$ cat src/rtl/reset_sequencer_if.sv
// reset_sequencer_if: bundle between the reset sequencer and its reset domains.
// master = sequencer side, slave = downstream domains / stimulus side.
interface reset_sequencer_if #(
    parameter int NUM_STAGES = 4
);
    logic                  SoftReset;
    logic [NUM_STAGES-1:0] StageReady;
    logic [NUM_STAGES-1:0] qnStageReset;
    logic                  SeqDone;
    logic                  SeqFault;
    logic [2:0]            FaultStage;
    logic [7:0]            RestartCnt;

    modport master (
        input  SoftReset, StageReady,
        output qnStageReset, SeqDone, SeqFault, FaultStage, RestartCnt
    );

    modport slave (
        output SoftReset, StageReady,
        input  qnStageReset, SeqDone, SeqFault, FaultStage, RestartCnt
    );
endinterface

$ cat src/rtl/reset_sequencer.sv
// reset_sequencer: releases NUM_STAGES reset domains in order, each after the
// previous reports ready; auto re-sequences on ready loss.
// Ports: Clock, qnReset (async active-low), bus (reset_sequencer_if.master):
//   SoftReset, StageReady in; qnStageReset, SeqDone, SeqFault, FaultStage,
//   RestartCnt out.
// Optional: `define RST_SEQ_TIMEOUT_EN adds the ready timeout and FAULT state.
module reset_sequencer #(
    parameter int NUM_STAGES     = 4,
    parameter int HOLD_CYCLES    = 16,
    parameter int STAGE_DELAY    = 8,
    parameter int TIMEOUT_CYCLES = 1024,
    parameter int CNT_WIDTH      = 16
) (
    input  logic              Clock,
    input  logic              qnReset,
    reset_sequencer_if.master bus
);

    localparam int IDX_W = $clog2(NUM_STAGES);
    localparam logic [CNT_WIDTH-1:0] HOLD_LAST = CNT_WIDTH'(HOLD_CYCLES - 1);
    localparam logic [CNT_WIDTH-1:0] DLY_LAST  = CNT_WIDTH'(STAGE_DELAY - 1);
    localparam logic [CNT_WIDTH-1:0] TO_LAST   = CNT_WIDTH'(TIMEOUT_CYCLES - 1);
    localparam logic [IDX_W-1:0]     IDX_LAST  = IDX_W'(NUM_STAGES - 1);

    typedef enum logic [2:0] {
        HOLD,
        DELAY,
        WAIT_RDY,
        DONE,
        FAULT
    } state_t;

    // Asserts asynchronously, releases two edges after qnReset rises.
    logic [1:0] sync_q;
    logic       srst_n;

    always_ff @(posedge Clock or negedge qnReset) begin
        if (!qnReset) sync_q <= '0;
        else          sync_q <= {sync_q[0], 1'b1};
    end

    assign srst_n = sync_q[1];

    state_t                state_q, state_d;
    logic [CNT_WIDTH-1:0]  cnt_q, cnt_d;
    logic [IDX_W-1:0]      idx_q, idx_d;
    logic [NUM_STAGES-1:0] rst_q, rst_d;
    logic                  done_q, done_d;
    logic [7:0]            rcnt_q, rcnt_d;
`ifdef RST_SEQ_TIMEOUT_EN
    logic                  fault_q, fault_d;
    logic [2:0]            fstage_q, fstage_d;
`endif

    always_ff @(posedge Clock or negedge srst_n) begin
        if (!srst_n) begin
            state_q  <= HOLD;
            cnt_q    <= '0;
            idx_q    <= '0;
            rst_q    <= '0;
            done_q   <= 1'b0;
            rcnt_q   <= '0;
`ifdef RST_SEQ_TIMEOUT_EN
            fault_q  <= 1'b0;
            fstage_q <= '0;
`endif
        end else begin
            state_q  <= state_d;
            cnt_q    <= cnt_d;
            idx_q    <= idx_d;
            rst_q    <= rst_d;
            done_q   <= done_d;
            rcnt_q   <= rcnt_d;
`ifdef RST_SEQ_TIMEOUT_EN
            fault_q  <= fault_d;
            fstage_q <= fstage_d;
`endif
        end
    end

    always_comb begin
        state_d  = state_q;
        cnt_d    = cnt_q;
        idx_d    = idx_q;
        rst_d    = rst_q;
        done_d   = done_q;
        rcnt_d   = rcnt_q;
`ifdef RST_SEQ_TIMEOUT_EN
        fault_d  = fault_q;
        fstage_d = fstage_q;
`endif
        // SoftReset outranks every event of the current state.
        if (bus.SoftReset) begin
            state_d = HOLD;
            cnt_d   = '0;
            idx_d   = '0;
            rst_d   = '0;
            done_d  = 1'b0;
`ifdef RST_SEQ_TIMEOUT_EN
            fault_d = 1'b0;
`endif
        end else begin
            unique case (state_q)
                HOLD: begin
                    if (cnt_q == HOLD_LAST) begin
                        state_d = DELAY;
                        cnt_d   = '0;
                        idx_d   = '0;
                    end else begin
                        cnt_d = cnt_q + 1'b1;
                    end
                end
                DELAY: begin
                    if (cnt_q == DLY_LAST) begin
                        rst_d[idx_q] = 1'b1;
                        state_d      = WAIT_RDY;
                        cnt_d        = '0;
                    end else begin
                        cnt_d = cnt_q + 1'b1;
                    end
                end
                WAIT_RDY: begin
                    // Ready is checked first so it wins over timeout expiry.
                    if (bus.StageReady[idx_q]) begin
                        cnt_d = '0;
                        if (idx_q == IDX_LAST) begin
                            state_d = DONE;
                            done_d  = 1'b1;
                        end else begin
                            idx_d   = idx_q + 1'b1;
                            state_d = DELAY;
                        end
`ifdef RST_SEQ_TIMEOUT_EN
                    end else if (cnt_q == TO_LAST) begin
                        state_d  = FAULT;
                        rst_d    = '0;
                        fault_d  = 1'b1;
                        fstage_d = 3'(idx_q);
                    end else begin
                        cnt_d = cnt_q + 1'b1;
                    end
`else
                    end else if (cnt_q != TO_LAST) begin
                        // No fault here; the wait counter just parks.
                        cnt_d = cnt_q + 1'b1;
                    end
`endif
                end
                DONE: begin
                    if (!(&bus.StageReady)) begin
                        state_d = HOLD;
                        cnt_d   = '0;
                        idx_d   = '0;
                        rst_d   = '0;
                        done_d  = 1'b0;
                        if (rcnt_q != 8'hFF) rcnt_d = rcnt_q + 1'b1;
                    end
                end
                FAULT: begin
                    rst_d = '0;
                end
                default: begin
                    state_d = HOLD;
                    cnt_d   = '0;
                    idx_d   = '0;
                    rst_d   = '0;
                    done_d  = 1'b0;
                end
            endcase
        end
    end

    assign bus.qnStageReset = rst_q;
    assign bus.SeqDone      = done_q;
    assign bus.RestartCnt   = rcnt_q;
`ifdef RST_SEQ_TIMEOUT_EN
    assign bus.SeqFault     = fault_q;
    assign bus.FaultStage   = fstage_q;
`else
    assign bus.SeqFault     = 1'b0;
    assign bus.FaultStage   = 3'd0;
`endif

endmodule

$ cat src/flat_wrapper.sv
// flat-port wrapper written by rule: the top's interface ports become plain ports
module reset_sequencer_flat 
#(
    parameter int NUM_STAGES     = 4,
    parameter int HOLD_CYCLES    = 16,
    parameter int STAGE_DELAY    = 8,
    parameter int TIMEOUT_CYCLES = 1024,
    parameter int CNT_WIDTH      = 16
)
  (Clock, qnReset, bus_SoftReset, bus_StageReady, bus_qnStageReset, bus_SeqDone, bus_SeqFault, bus_FaultStage, bus_RestartCnt);
  reset_sequencer_if #(.NUM_STAGES(NUM_STAGES)) bus_i ();
  input  logic Clock;
  input  logic qnReset;
  input wire logic [$bits(bus_i.SoftReset)-1:0] bus_SoftReset;
  input wire logic [$bits(bus_i.StageReady)-1:0] bus_StageReady;
  output wire logic [$bits(bus_i.qnStageReset)-1:0] bus_qnStageReset;
  output wire logic [$bits(bus_i.SeqDone)-1:0] bus_SeqDone;
  output wire logic [$bits(bus_i.SeqFault)-1:0] bus_SeqFault;
  output wire logic [$bits(bus_i.FaultStage)-1:0] bus_FaultStage;
  output wire logic [$bits(bus_i.RestartCnt)-1:0] bus_RestartCnt;
  assign bus_i.SoftReset = bus_SoftReset;
  assign bus_i.StageReady = bus_StageReady;
  assign bus_qnStageReset = bus_i.qnStageReset;
  assign bus_SeqDone = bus_i.SeqDone;
  assign bus_SeqFault = bus_i.SeqFault;
  assign bus_FaultStage = bus_i.FaultStage;
  assign bus_RestartCnt = bus_i.RestartCnt;
  reset_sequencer #(.NUM_STAGES(NUM_STAGES), .HOLD_CYCLES(HOLD_CYCLES), .STAGE_DELAY(STAGE_DELAY), .TIMEOUT_CYCLES(TIMEOUT_CYCLES), .CNT_WIDTH(CNT_WIDTH)) u_core (.Clock(Clock), .qnReset(qnReset), .bus(bus_i));
endmodule
$ cat config.mk
export PLATFORM = ihp-sg13g2
export DESIGN_NAME = reset_sequencer_flat
export DESIGN_NICKNAME = d
export VERILOG_FILES = /design/src/rtl/reset_sequencer_if.sv /design/src/rtl/reset_sequencer.sv /design/src/flat_wrapper.sv
export SDC_FILE = /design/constraint.sdc
export NUM_CORES = 1
export LEC_CHECK = 0
export ABC_AREA = 1
export BUFFER_PORTS_ARGS = -buffer_cell sg13g2_buf_1
export CAP_MARGIN = 20
export CORE_MARGIN = 24
export CORE_UTILIZATION = 59
export CTS_BUF_LIST = sg13g2_buf_8
export CTS_CLUSTER_DIAMETER = 200
export DETAILED_ROUTE_END_ITERATION = 16
export HOLD_SLACK_MARGIN = 0.1
export PLACE_DENSITY = 0.81
export SYNTH_ARGS = -nofsm -noshare
export SYNTH_HDL_FRONTEND = slang
export SYNTH_SLANG_ARGS = --single-unit
export TNS_END_PERCENT = 50
$ cat constraint.sdc
create_clock -name Clock -period 1.46 [get_ports Clock]
set_input_delay 0 -clock Clock [delete_from_list [all_inputs] [get_ports Clock]]
set_output_delay 0 -clock Clock [all_outputs]
set_load 0.05 [all_outputs]
==> results of run 1 <==
-- worst min-delay path by stage --
stage	slack, ps	to
after floorplan	100	u_core.sync_q[0]
after detailed placement	190	u_core.sync_q[0]
after global placement	180	u_core.sync_q[0]
after global routing	140	u_core.cnt_q[4]
after CTS	120	u_core.cnt_q[4]
final	130	u_core.cnt_q[4]
-- stage by stage --
step	power [W]	TNS [ps]	setup WS (ps)	std cells	cell area [sq um]
after floorplan	0.00195	0	202	226	3340
after global placement	0.00206	0	73.1	248	3470
after detailed placement	0.00208	0	25.2	248	3470
after CTS	0.00280	0	11.0	263	3730
after global routing	0.00292	-232	-56.8	264	3770
final	0.00279	0	82.9	264	3770
-- worst max-delay path, stage by stage (launching register included) --
cell and delay [ps]:
dfrbpq_1 180, inv_1 60, nor3_1 180, nand4_1 270, buf_2 160, nor2_1 90, nand4_1 160, nand2_1 60
nand2_1 50, nor2b_1 50
-- state kept, by name (all words and copies together), names as in the netlist --
register and count:
u_core.bus.SeqDone 1, u_core.state_q 2, u_core.bus.qnStageReset 4, u_core.cnt_q 16, u_core.sync_q 2, u_core.bus.RestartCnt 8, u_core.idx_q 2
-- per-layer routing --
layer   vias up  routed length, um  track usage [%]
Metal5        -                  0                0
Metal4        0                183                0
Metal3       33               2320             7.88
Metal2      642               2760             12.6
Metal1      819                  -                -
-- cells in the mapped netlist (2+ instances only) --
cell type / instances / share of area [%]
nor2b_1: 9 / 2.5
xor2_1: 2 / 0.88
buf_1: 4 / 0.88
nand2b_1: 4 / 1.1
a21oi_1: 17 / 4.7
nand2_1: 35 / 7.7
nor4_1: 2 / 0.66
nor2_1: 30 / 6.6
nor3_2: 2 / 0.99
nor2_2: 2 / 0.66
nand4_1: 5 / 1.6
nor3_1: 12 / 3.3
o21ai_1: 9 / 2.5
dfrbpq_1: 35 / 52
xnor2_1: 4 / 1.8
nand3_1: 11 / 3.0
inv_1: 26 / 4.3
nand2_2: 2 / 0.66
-- logic make-up (layout without fill, tap and decap cells) --
group                  Yosys count  in the layout  synth area share, %
other                            2              5                0.438
AO/OA/AOI/OAI                   28             28                 7.83
multiplexers                     1              1                0.547
XOR/XNOR                         6              6                 2.63
flip-flops                      35             35                 51.7
AND/OR/NAND/NOR                117            117                 29.9
buffers and inverters           34             72                 6.90
-- layout make-up --
class / instances / area [sq um]
Clock buffer: 9 / 212
Clock inverter: 5 / 27.2
Fill cell: 255 / 1610
Inverter: 27 / 152
Multi-Input combinational cell: 152 / 1390
Sequential cell: 35 / 1710
Tie cell: 5 / 36.3
Timing Repair Buffer: 31 / 238
-- what timing repair did --
action	4_1_cts	5_1_grt
endpoints found under the setup margin	0	15
setup buffers	0	1
hold buffers	1	0
endpoints found under the hold margin	2	0
resized for setup	0	6
-- power groups by stage --
stage | clock network [W] | registers (W) | logic (W)
2_1_floorplan | 0 | 0.00168 | 0.000261
3_3_place_gp | 0 | 0.00158 | 0.000481
3_5_place_dp | 0 | 0.00159 | 0.000491
4_1_cts | 0.000730 | 0.00158 | 0.000494
5_1_grt | 0.000770 | 0.00159 | 0.000559
6_report | 0.000717 | 0.00158 | 0.000501
==> flow_metrics.tcl, run 1 <==
set metrics [dict create \
    worstSetupPathType "reg2reg" \
    pin_count 24 \
    arrival_ps 1420 \
    most-common-layout-cells "dfrbpq_1 (35), nand2_1 (34), inv_1 (31)" \
    cp-startpoint "u_core.cnt_q[6]" \
    nWellTaps 0 \
    syn_area_per_cell_sq_um 14.9 \
    outcome "complete, no violations" \
    htreeDepth 3 \
    rows 19 \
    drc 0 \
    switching_share_pct 24.7 \
    numCtsBuffers 9 \
    clock_skew_ps 2.25 \
    area_growth_syn_to_layout_pct 13.6 \
    maxCapViolations 0 \
    wire_per_inst_um 19.9 \
    cp-start-kind "register" \
    start_util_pct 61.6 \
    min_period_ps 1380 \
    coreArea_sq_um 5380 \
    nets 268 \
    timing.rr.start "u_core.cnt_q[6]" \
    drive_gt1_share_pct 9.47 \
    route.vias.total 1494 \
    power_frac_seq_pct 56.4 \
    io_buffer_count 19 \
    grt_pass1_vias 1533 \
    hold_viol 0 \
    min_delay_path_depth 4 \
    holdCritStartpoint "bus_SoftReset" \
    p_int_w 0.00210 \
    max_freq_mhz 726 \
    slew_headroom_pct 90.7 \
    cp_data_required_time_ps 1510 \
    worst_slew_pin_slew_ps 234 \
    root_buffer "buf_8" \
    layout_commonest_cell "dfrbpq_1" \
    timing.rr.end "u_core.cnt_q[15]" \
    die_x_um 123 \
    reg2reg_depth 9 \
    via_per_inst 5.66 \
    cts_buffer_depth 2 \
    syn_inst 223 \
    globalRouteTotalUtil_pct 4.99 \
    holdCritPathClass "in2reg" \
    ant_nets 0 \
    p_per_area_nw_per_um2 742 \
    overflow 0 \
    yosysWarnings 1 \
    cts_tree "done" \
    fp.dieH_um 123 \
    grt_pass1_wl_mm 8.60 \
    clk_pin_slew_ps 30 \
    p_comb_share_pct 17.9 \
    hold_ws_ps 131 \
    synth.distinct_cells 30 \
    peakVddDrop_uv 7200 \
    hpwl_mm 4.11 \
    setup_viol 0 \
    leakagePower_nw 120 \
    clock_latency_ps 170 \
    drv_fanout 0 \
    die_area_sq_um 15100 \
    wirelength_mm 5.27 \
    first_pass_iters 4 \
    drt_iter0_markers 96 \
    rsz0062_at_grt "yes" \
    cp-endpoint "u_core.cnt_q[15]" \
    synthFlopType "dfrbpq_1" \
    grt_max_degree 9 \
    ys_seq_area_share_pct 51.7 \
    clock_power_share_pct 25.7 \
    antennaDiodeCount 0 \
    netlist_area_sq_um 3310 \
    synth-seq-cells 35 \
    cts.sinks 35 \
    antenna_found_initial 0 \
    final_core_util_pct 70.0 \
    power_switching_w 0.000691 \
    r2r_setup_slack_ps 80 \
    fin_crit_sh_pct 94.3 \
    cp-end-kind "register" \
    slew_violations 0 \
    worst-path-max-fanout 5 \
    gp_congestion 0.463 \
]
Power figures use the tool's default switching activity.
==> inputs of run 2 (changes only) <==
--- a/config.mk
+++ b/config.mk
@@ -10,7 +10,7 @@
 export CAP_MARGIN = 20
 export CORE_MARGIN = 24
 export CORE_UTILIZATION = 59
-export CTS_BUF_LIST = sg13g2_buf_8
+export CTS_BUF_LIST = sg13g2_buf_4 sg13g2_buf_8
 export CTS_CLUSTER_DIAMETER = 200
 export DETAILED_ROUTE_END_ITERATION = 16
 export HOLD_SLACK_MARGIN = 0.1
==> run 2 against run 1 <==
Against the previous run:
- register-to-register slack improved by 40 ps
- design area decreased by 1.6%
- die area unchanged
==> flow_metrics.tcl, run 2 (synthesized netlist as in run 1, its figures left out) <==
set metrics [dict create \
    setup_viol 0 \
    route.vias.total 1472 \
    worst-path-max-fanout 5 \
    grt_max_degree 9 \
    grt_pass1_wl_mm 8.46 \
    reg2reg_depth 9 \
    layout.cells.non_filler 265 \
    wirelength_metal2_mm 2.72 \
    cp_data_required_time_ps 1560 \
    via_per_inst 5.55 \
    gp_congestion 0.463 \
    antenna_found_initial 0 \
    clock_latency_ps 220 \
    hold_viol 0 \
    metal3_length_mm 2.29 \
    globalRouteTotalUtil_pct 4.86 \
    multi_input_area_sq_um 1390 \
    slowest_delay_ps 240 \
    nets 269 \
    max_freq_mhz 750 \
    slew_violations 0 \
    htreeDepth 3 \
    die_x_um 123 \
    ant_nets 0 \
    fin_crit_sh_pct 91.3 \
    cp-endpoint "u_core.cnt_q[15]" \
    hpwl_mm 4.11 \
    cts.sinks 35 \
    cp-start-kind "register" \
    outcome "complete, no violations" \
    grt_pass1_vias 1529 \
    numCtsBuffers 9 \
    holdCritPathClass "reg2reg" \
    pin_count 24 \
    fp.dieH_um 123 \
    overflow 0 \
    io_buffer_count 19 \
    route.metal4.wl_um 155 \
    root_buffer "buf_4" \
    wirelength_mm 5.16 \
    timing.rr.end "u_core.cnt_q[15]" \
    dp_cells 248 \
    largest-register "u_core.cnt_q" \
    clock_skew_ps 6.56 \
    worstPathCellList "inv_1 > nor3_1 > nand4_1 > buf_2 > nor2_1 > nand4_1 > nand2_1 > nand2_1 > nor2b_1" \
    largest_reg_flops 16 \
    worstSetupPathType "reg2reg" \
    antennaDiodeCount 0 \
    first_pass_iters 4 \
    worst_slew_pin_slew_ps 239 \
    cts_buffer_depth 2 \
    wire_per_inst_um 19.5 \
    rows 19 \
    drt_iter0_markers 68 \
    seqCellArea_sq_um 1710 \
    leakagePower_nw 121 \
    coreArea_sq_um 5380 \
    slew_headroom_pct 90.5 \
    most-common-layout-cells "dfrbpq_1 (35), nand2_1 (34), inv_1 (31)" \
    hold_ws_ps 205 \
    cp-end-kind "register" \
    timing.rr.start "u_core.cnt_q[6]" \
    min_period_ps 1330 \
    cts_tree "done" \
    layout_commonest_cell "dfrbpq_1" \
    final_core_util_pct 68.9 \
    drv_fanout 0 \
    r2r_setup_slack_ps 130 \
    slowest_stage "nand4_1" \
    arrival_ps 1430 \
    nFillCells 262 \
    p_per_area_nw_per_um2 682 \
    maxCapViolations 0 \
    peakVddDrop_uv 6180 \
    start_util_pct 61.6 \
    drive_gt1_share_pct 10.2 \
    cp-startpoint "u_core.cnt_q[6]" \
    die_area_sq_um 15100 \
    area_growth_syn_to_layout_pct 11.8 \
    clk_pin_slew_ps 40 \
    drc 0 \
    nWellTaps 0 \
]
-- run 2: layout make-up --
cell class	count	area share [%]
clock buffer	9	3.52
clock inverter	5	0.734
inverter	27	4.11
multi-input combinational	152	37.5
sequential	35	46.3
tie	5	0.979
timing repair buffer	32	6.90
-- run 2: how the worst min path moves through the flow --
stage	from	to	slack, ps	cells past startpoint
2_1_floorplan	qnReset	u_core.sync_q[0]	100	0
3_3_place_gp	qnReset	u_core.sync_q[0]	180	1
3_5_place_dp	qnReset	u_core.sync_q[0]	190	1
4_1_cts	bus_StageReady[3]	u_core.cnt_q[4]	200	8
5_1_grt	u_core.sync_q[0]	u_core.sync_q[1]	210	0
6_report	u_core.sync_q[0]	u_core.sync_q[1]	200	0
-- run 2: per-layer routing --
metal / share of wire, % / vias up / GRT usage [%]
Metal1: - / 818 / -
Metal2: 53 / 629 / 12.2
Metal3: 44 / 25 / 7.79
Metal4: 3.0 / 0 / 0
Metal5: 0 / - / 0
-- run 2: metrics by stage --
step	worst slack, ps	total power (W)	setup TNS (ps)	cell area, sq um
6_report	127	0.00253	0	3710
3_5_place_dp	25.2	0.00208	0	3470
5_1_grt	-18.0	0.00265	-33.6	3710
3_3_place_gp	73.1	0.00206	0	3470
4_1_cts	16.3	0.00253	0	3660
2_1_floorplan	202	0.00195	0	3340
-- run 2: what timing repair did --
item | CTS | global route
hold buffers | 2 | 0
endpoints found under the setup margin | 0 | 14
setup buffers | 0 | 1
endpoints found under the hold margin | 4 | 0
resized for setup | 0 | 8
-- run 2: report_power, final --
group | switching [W] | internal, W
combinational | 0.000349 | 0.000157
sequential | 0.0000882 | 0.00148
clock | 0.000212 | 0.000236
-- run 2: critical path, delay by kind of cell (launching register included) --
kind	cells	cell delay [ps]
AND/OR/NAND/NOR	7	810
flip-flops	1	190
buffers and inverters	2	220
==> inputs of run 3 (changes only) <==
==> constraint.sdc (replaced) <==
create_clock -name Clock -period 1.6 [get_ports Clock]
set_input_delay 0 -clock Clock [delete_from_list [all_inputs] [get_ports Clock]]
set_output_delay 0 -clock Clock [all_outputs]
set_load 0.05 [all_outputs]
==> run 3 against run 2 <==
Against the previous run:
- critical path type unchanged
- sequential share of layout area increased by 0.64 points
- largest cell class unchanged
- global-route usage increased by 0.18 points
- worst setup slack improved by 53 ps
==> flow_metrics.tcl, run 3 (synthesized netlist as in run 1, its figures left out) <==
set metrics [dict create \
    outcome "complete, no violations" \
    whs_endpoint "u_core.sync_q[1]" \
    cp-end-kind "register" \
    slew_headroom_pct 91.0 \
    rsz0062_at_grt "no" \
    timing.rr.start "u_core.cnt_q[0]" \
    fin_tns_setup_ps 0 \
    cp_data_required_time_ps 1700 \
    cp-start-kind "register" \
    worstPathCellList "nand3_1 > nor3_2 > nand4_1 > buf_1 > nor2_2 > nor2b_2 > nand2b_2 > inv_4 > a21oi_1 > nor2b_1" \
    antennaDiodeCount 0 \
    cts.sinks 35 \
    total_power_w 0.00229 \
    worst_slew_pin_slew_ps 225 \
    seqCellArea_sq_um 1710 \
    largest_reg_flops 16 \
    grtUsagemetal3_pct 7.12 \
    antenna_found_initial 0 \
    most-common-layout-cells "nand2_1 (35), dfrbpq_1 (35), inv_1 (31)" \
    worstSetupPathType "reg2reg" \
    io_buffer_count 19 \
    clock_latency_ps 220 \
    leakagePower_nw 122 \
    reg2reg_depth 10 \
    fp.dieH_um 123 \
    nFillCells 269 \
    fin_crit_sh_pct 88.8 \
    slowest_delay_ps 230 \
    nWellTaps 0 \
    max_freq_mhz 704 \
    slew_violations 0 \
    gp_congestion 0.468 \
    overflow 0 \
    area_growth_syn_to_layout_pct 10.3 \
    use_metal2_pct 13.9 \
    first_pass_iters 4 \
    die_x_um 123 \
    peakVddDrop_uv 4760 \
    pin_count 24 \
    wirelength_mm 5.27 \
    drive_gt1_share_pct 7.22 \
    root_buffer "buf_4" \
    min_delay_path_depth 0 \
    drc 0 \
    die_area_sq_um 15100 \
    via_per_inst 5.66 \
    top_usage_layer "Metal2" \
    cts_buffer_depth 2 \
    drt_iter0_markers 73 \
    rows 19 \
    arrival_ps 1520 \
    crit_buf_inv 2 \
    drv_fanout 0 \
    multi_input_area_sq_um 1360 \
    ant_nets 0 \
    hpwl_mm 4.18 \
    nets 267 \
    r2r_setup_slack_ps 180 \
    setup_viol 0 \
    largest-register "u_core.cnt_q" \
    wire_per_inst_um 20.0 \
    numCtsBuffers 9 \
    cp_top_family "simple AND/OR/NAND/NOR gates" \
    htreeDepth 3 \
    timing.rr.end "u_core.cnt_q[12]" \
    holdCritPathClass "reg2reg" \
    metal4_usage_pct 0 \
    globalRouteTotalUtil_pct 5.04 \
    route.vias.total 1489 \
    start_util_pct 61.6 \
    clk_pin_slew_ps 40 \
    grt_max_degree 9 \
    holdCritStartpoint "u_core.sync_q[0]" \
    p_per_area_nw_per_um2 628 \
    cp.depth 10 \
    clock_skew_ps 4.78 \
    ctsResizeCount 0 \
    min_period_ps 1420 \
    worst-path-max-fanout 7 \
    maxCapViolations 0 \
    cts_tree "done" \
    grt_pass1_wl_mm 8.62 \
    hold_viol 0 \
    coreArea_sq_um 5380 \
    grt_pass1_vias 1469 \
    slowest_stage "dfrbpq_1" \
]
-- run 3: per-stage QoR --
| stage | std cells | worst slack (ps) | area, sq um | hold WS [ps] | utilization (%) |
|---|---|---|---|---|---|
| floorplan | 226 | 342 | 3340 | 97.0 | - |
| global placement | 246 | 207 | 3460 | 186 | 64.3 |
| detailed placement | 246 | 164 | 3460 | 191 | 64.3 |
| CTS | 262 | 136 | 3650 | 195 | 67.8 |
| global route | 263 | 37.0 | 3660 | 212 | 68.0 |
| finish | 263 | 180 | 3660 | 201 | 68.0 |
-- run 3: final cells by class --
cell class              instances  area share, %
clock buffers                   9           3.57
clock inverters                 5          0.744
inverters                      27           4.17
multi-input cells             152           37.1
flip-flops and latches         35           46.9
tie cells                       5          0.993
repair buffers                 30           6.50
-- run 3: how the worst max path moves through the flow --
stage	start	endpoint	slack, ps
floorplan	u_core.bus.RestartCnt[1]	u_core.bus.RestartCnt[3]	340
global placement	u_core.cnt_q[0]	u_core.cnt_q[12]	210
detailed placement	u_core.cnt_q[0]	u_core.cnt_q[12]	160
CTS	u_core.cnt_q[0]	u_core.cnt_q[12]	140
global route	u_core.cnt_q[13]	u_core.bus.qnStageReset[1]	40
finish	u_core.cnt_q[0]	u_core.cnt_q[12]	180
-- run 3: per-layer routing --
layer / up-vias / wire [um]
Metal5: - / 0
Metal4: 0 / 140
Metal3: 31 / 2150
Metal2: 643 / 2970
Metal1: 815 / -
-- run 3: repair_timing --
item | in CTS | in global routing
hold buffers | 2 | 0
endpoints found under the setup margin | 0 | 1
hold endpoints to repair | 4 | 0
setup buffers | 0 | 1
-- run 3: power by group --
part,switching [W],internal [W]
registers,0.0000806,0.00135
clock network,0.000203,0.000215
logic,0.000306,0.000137
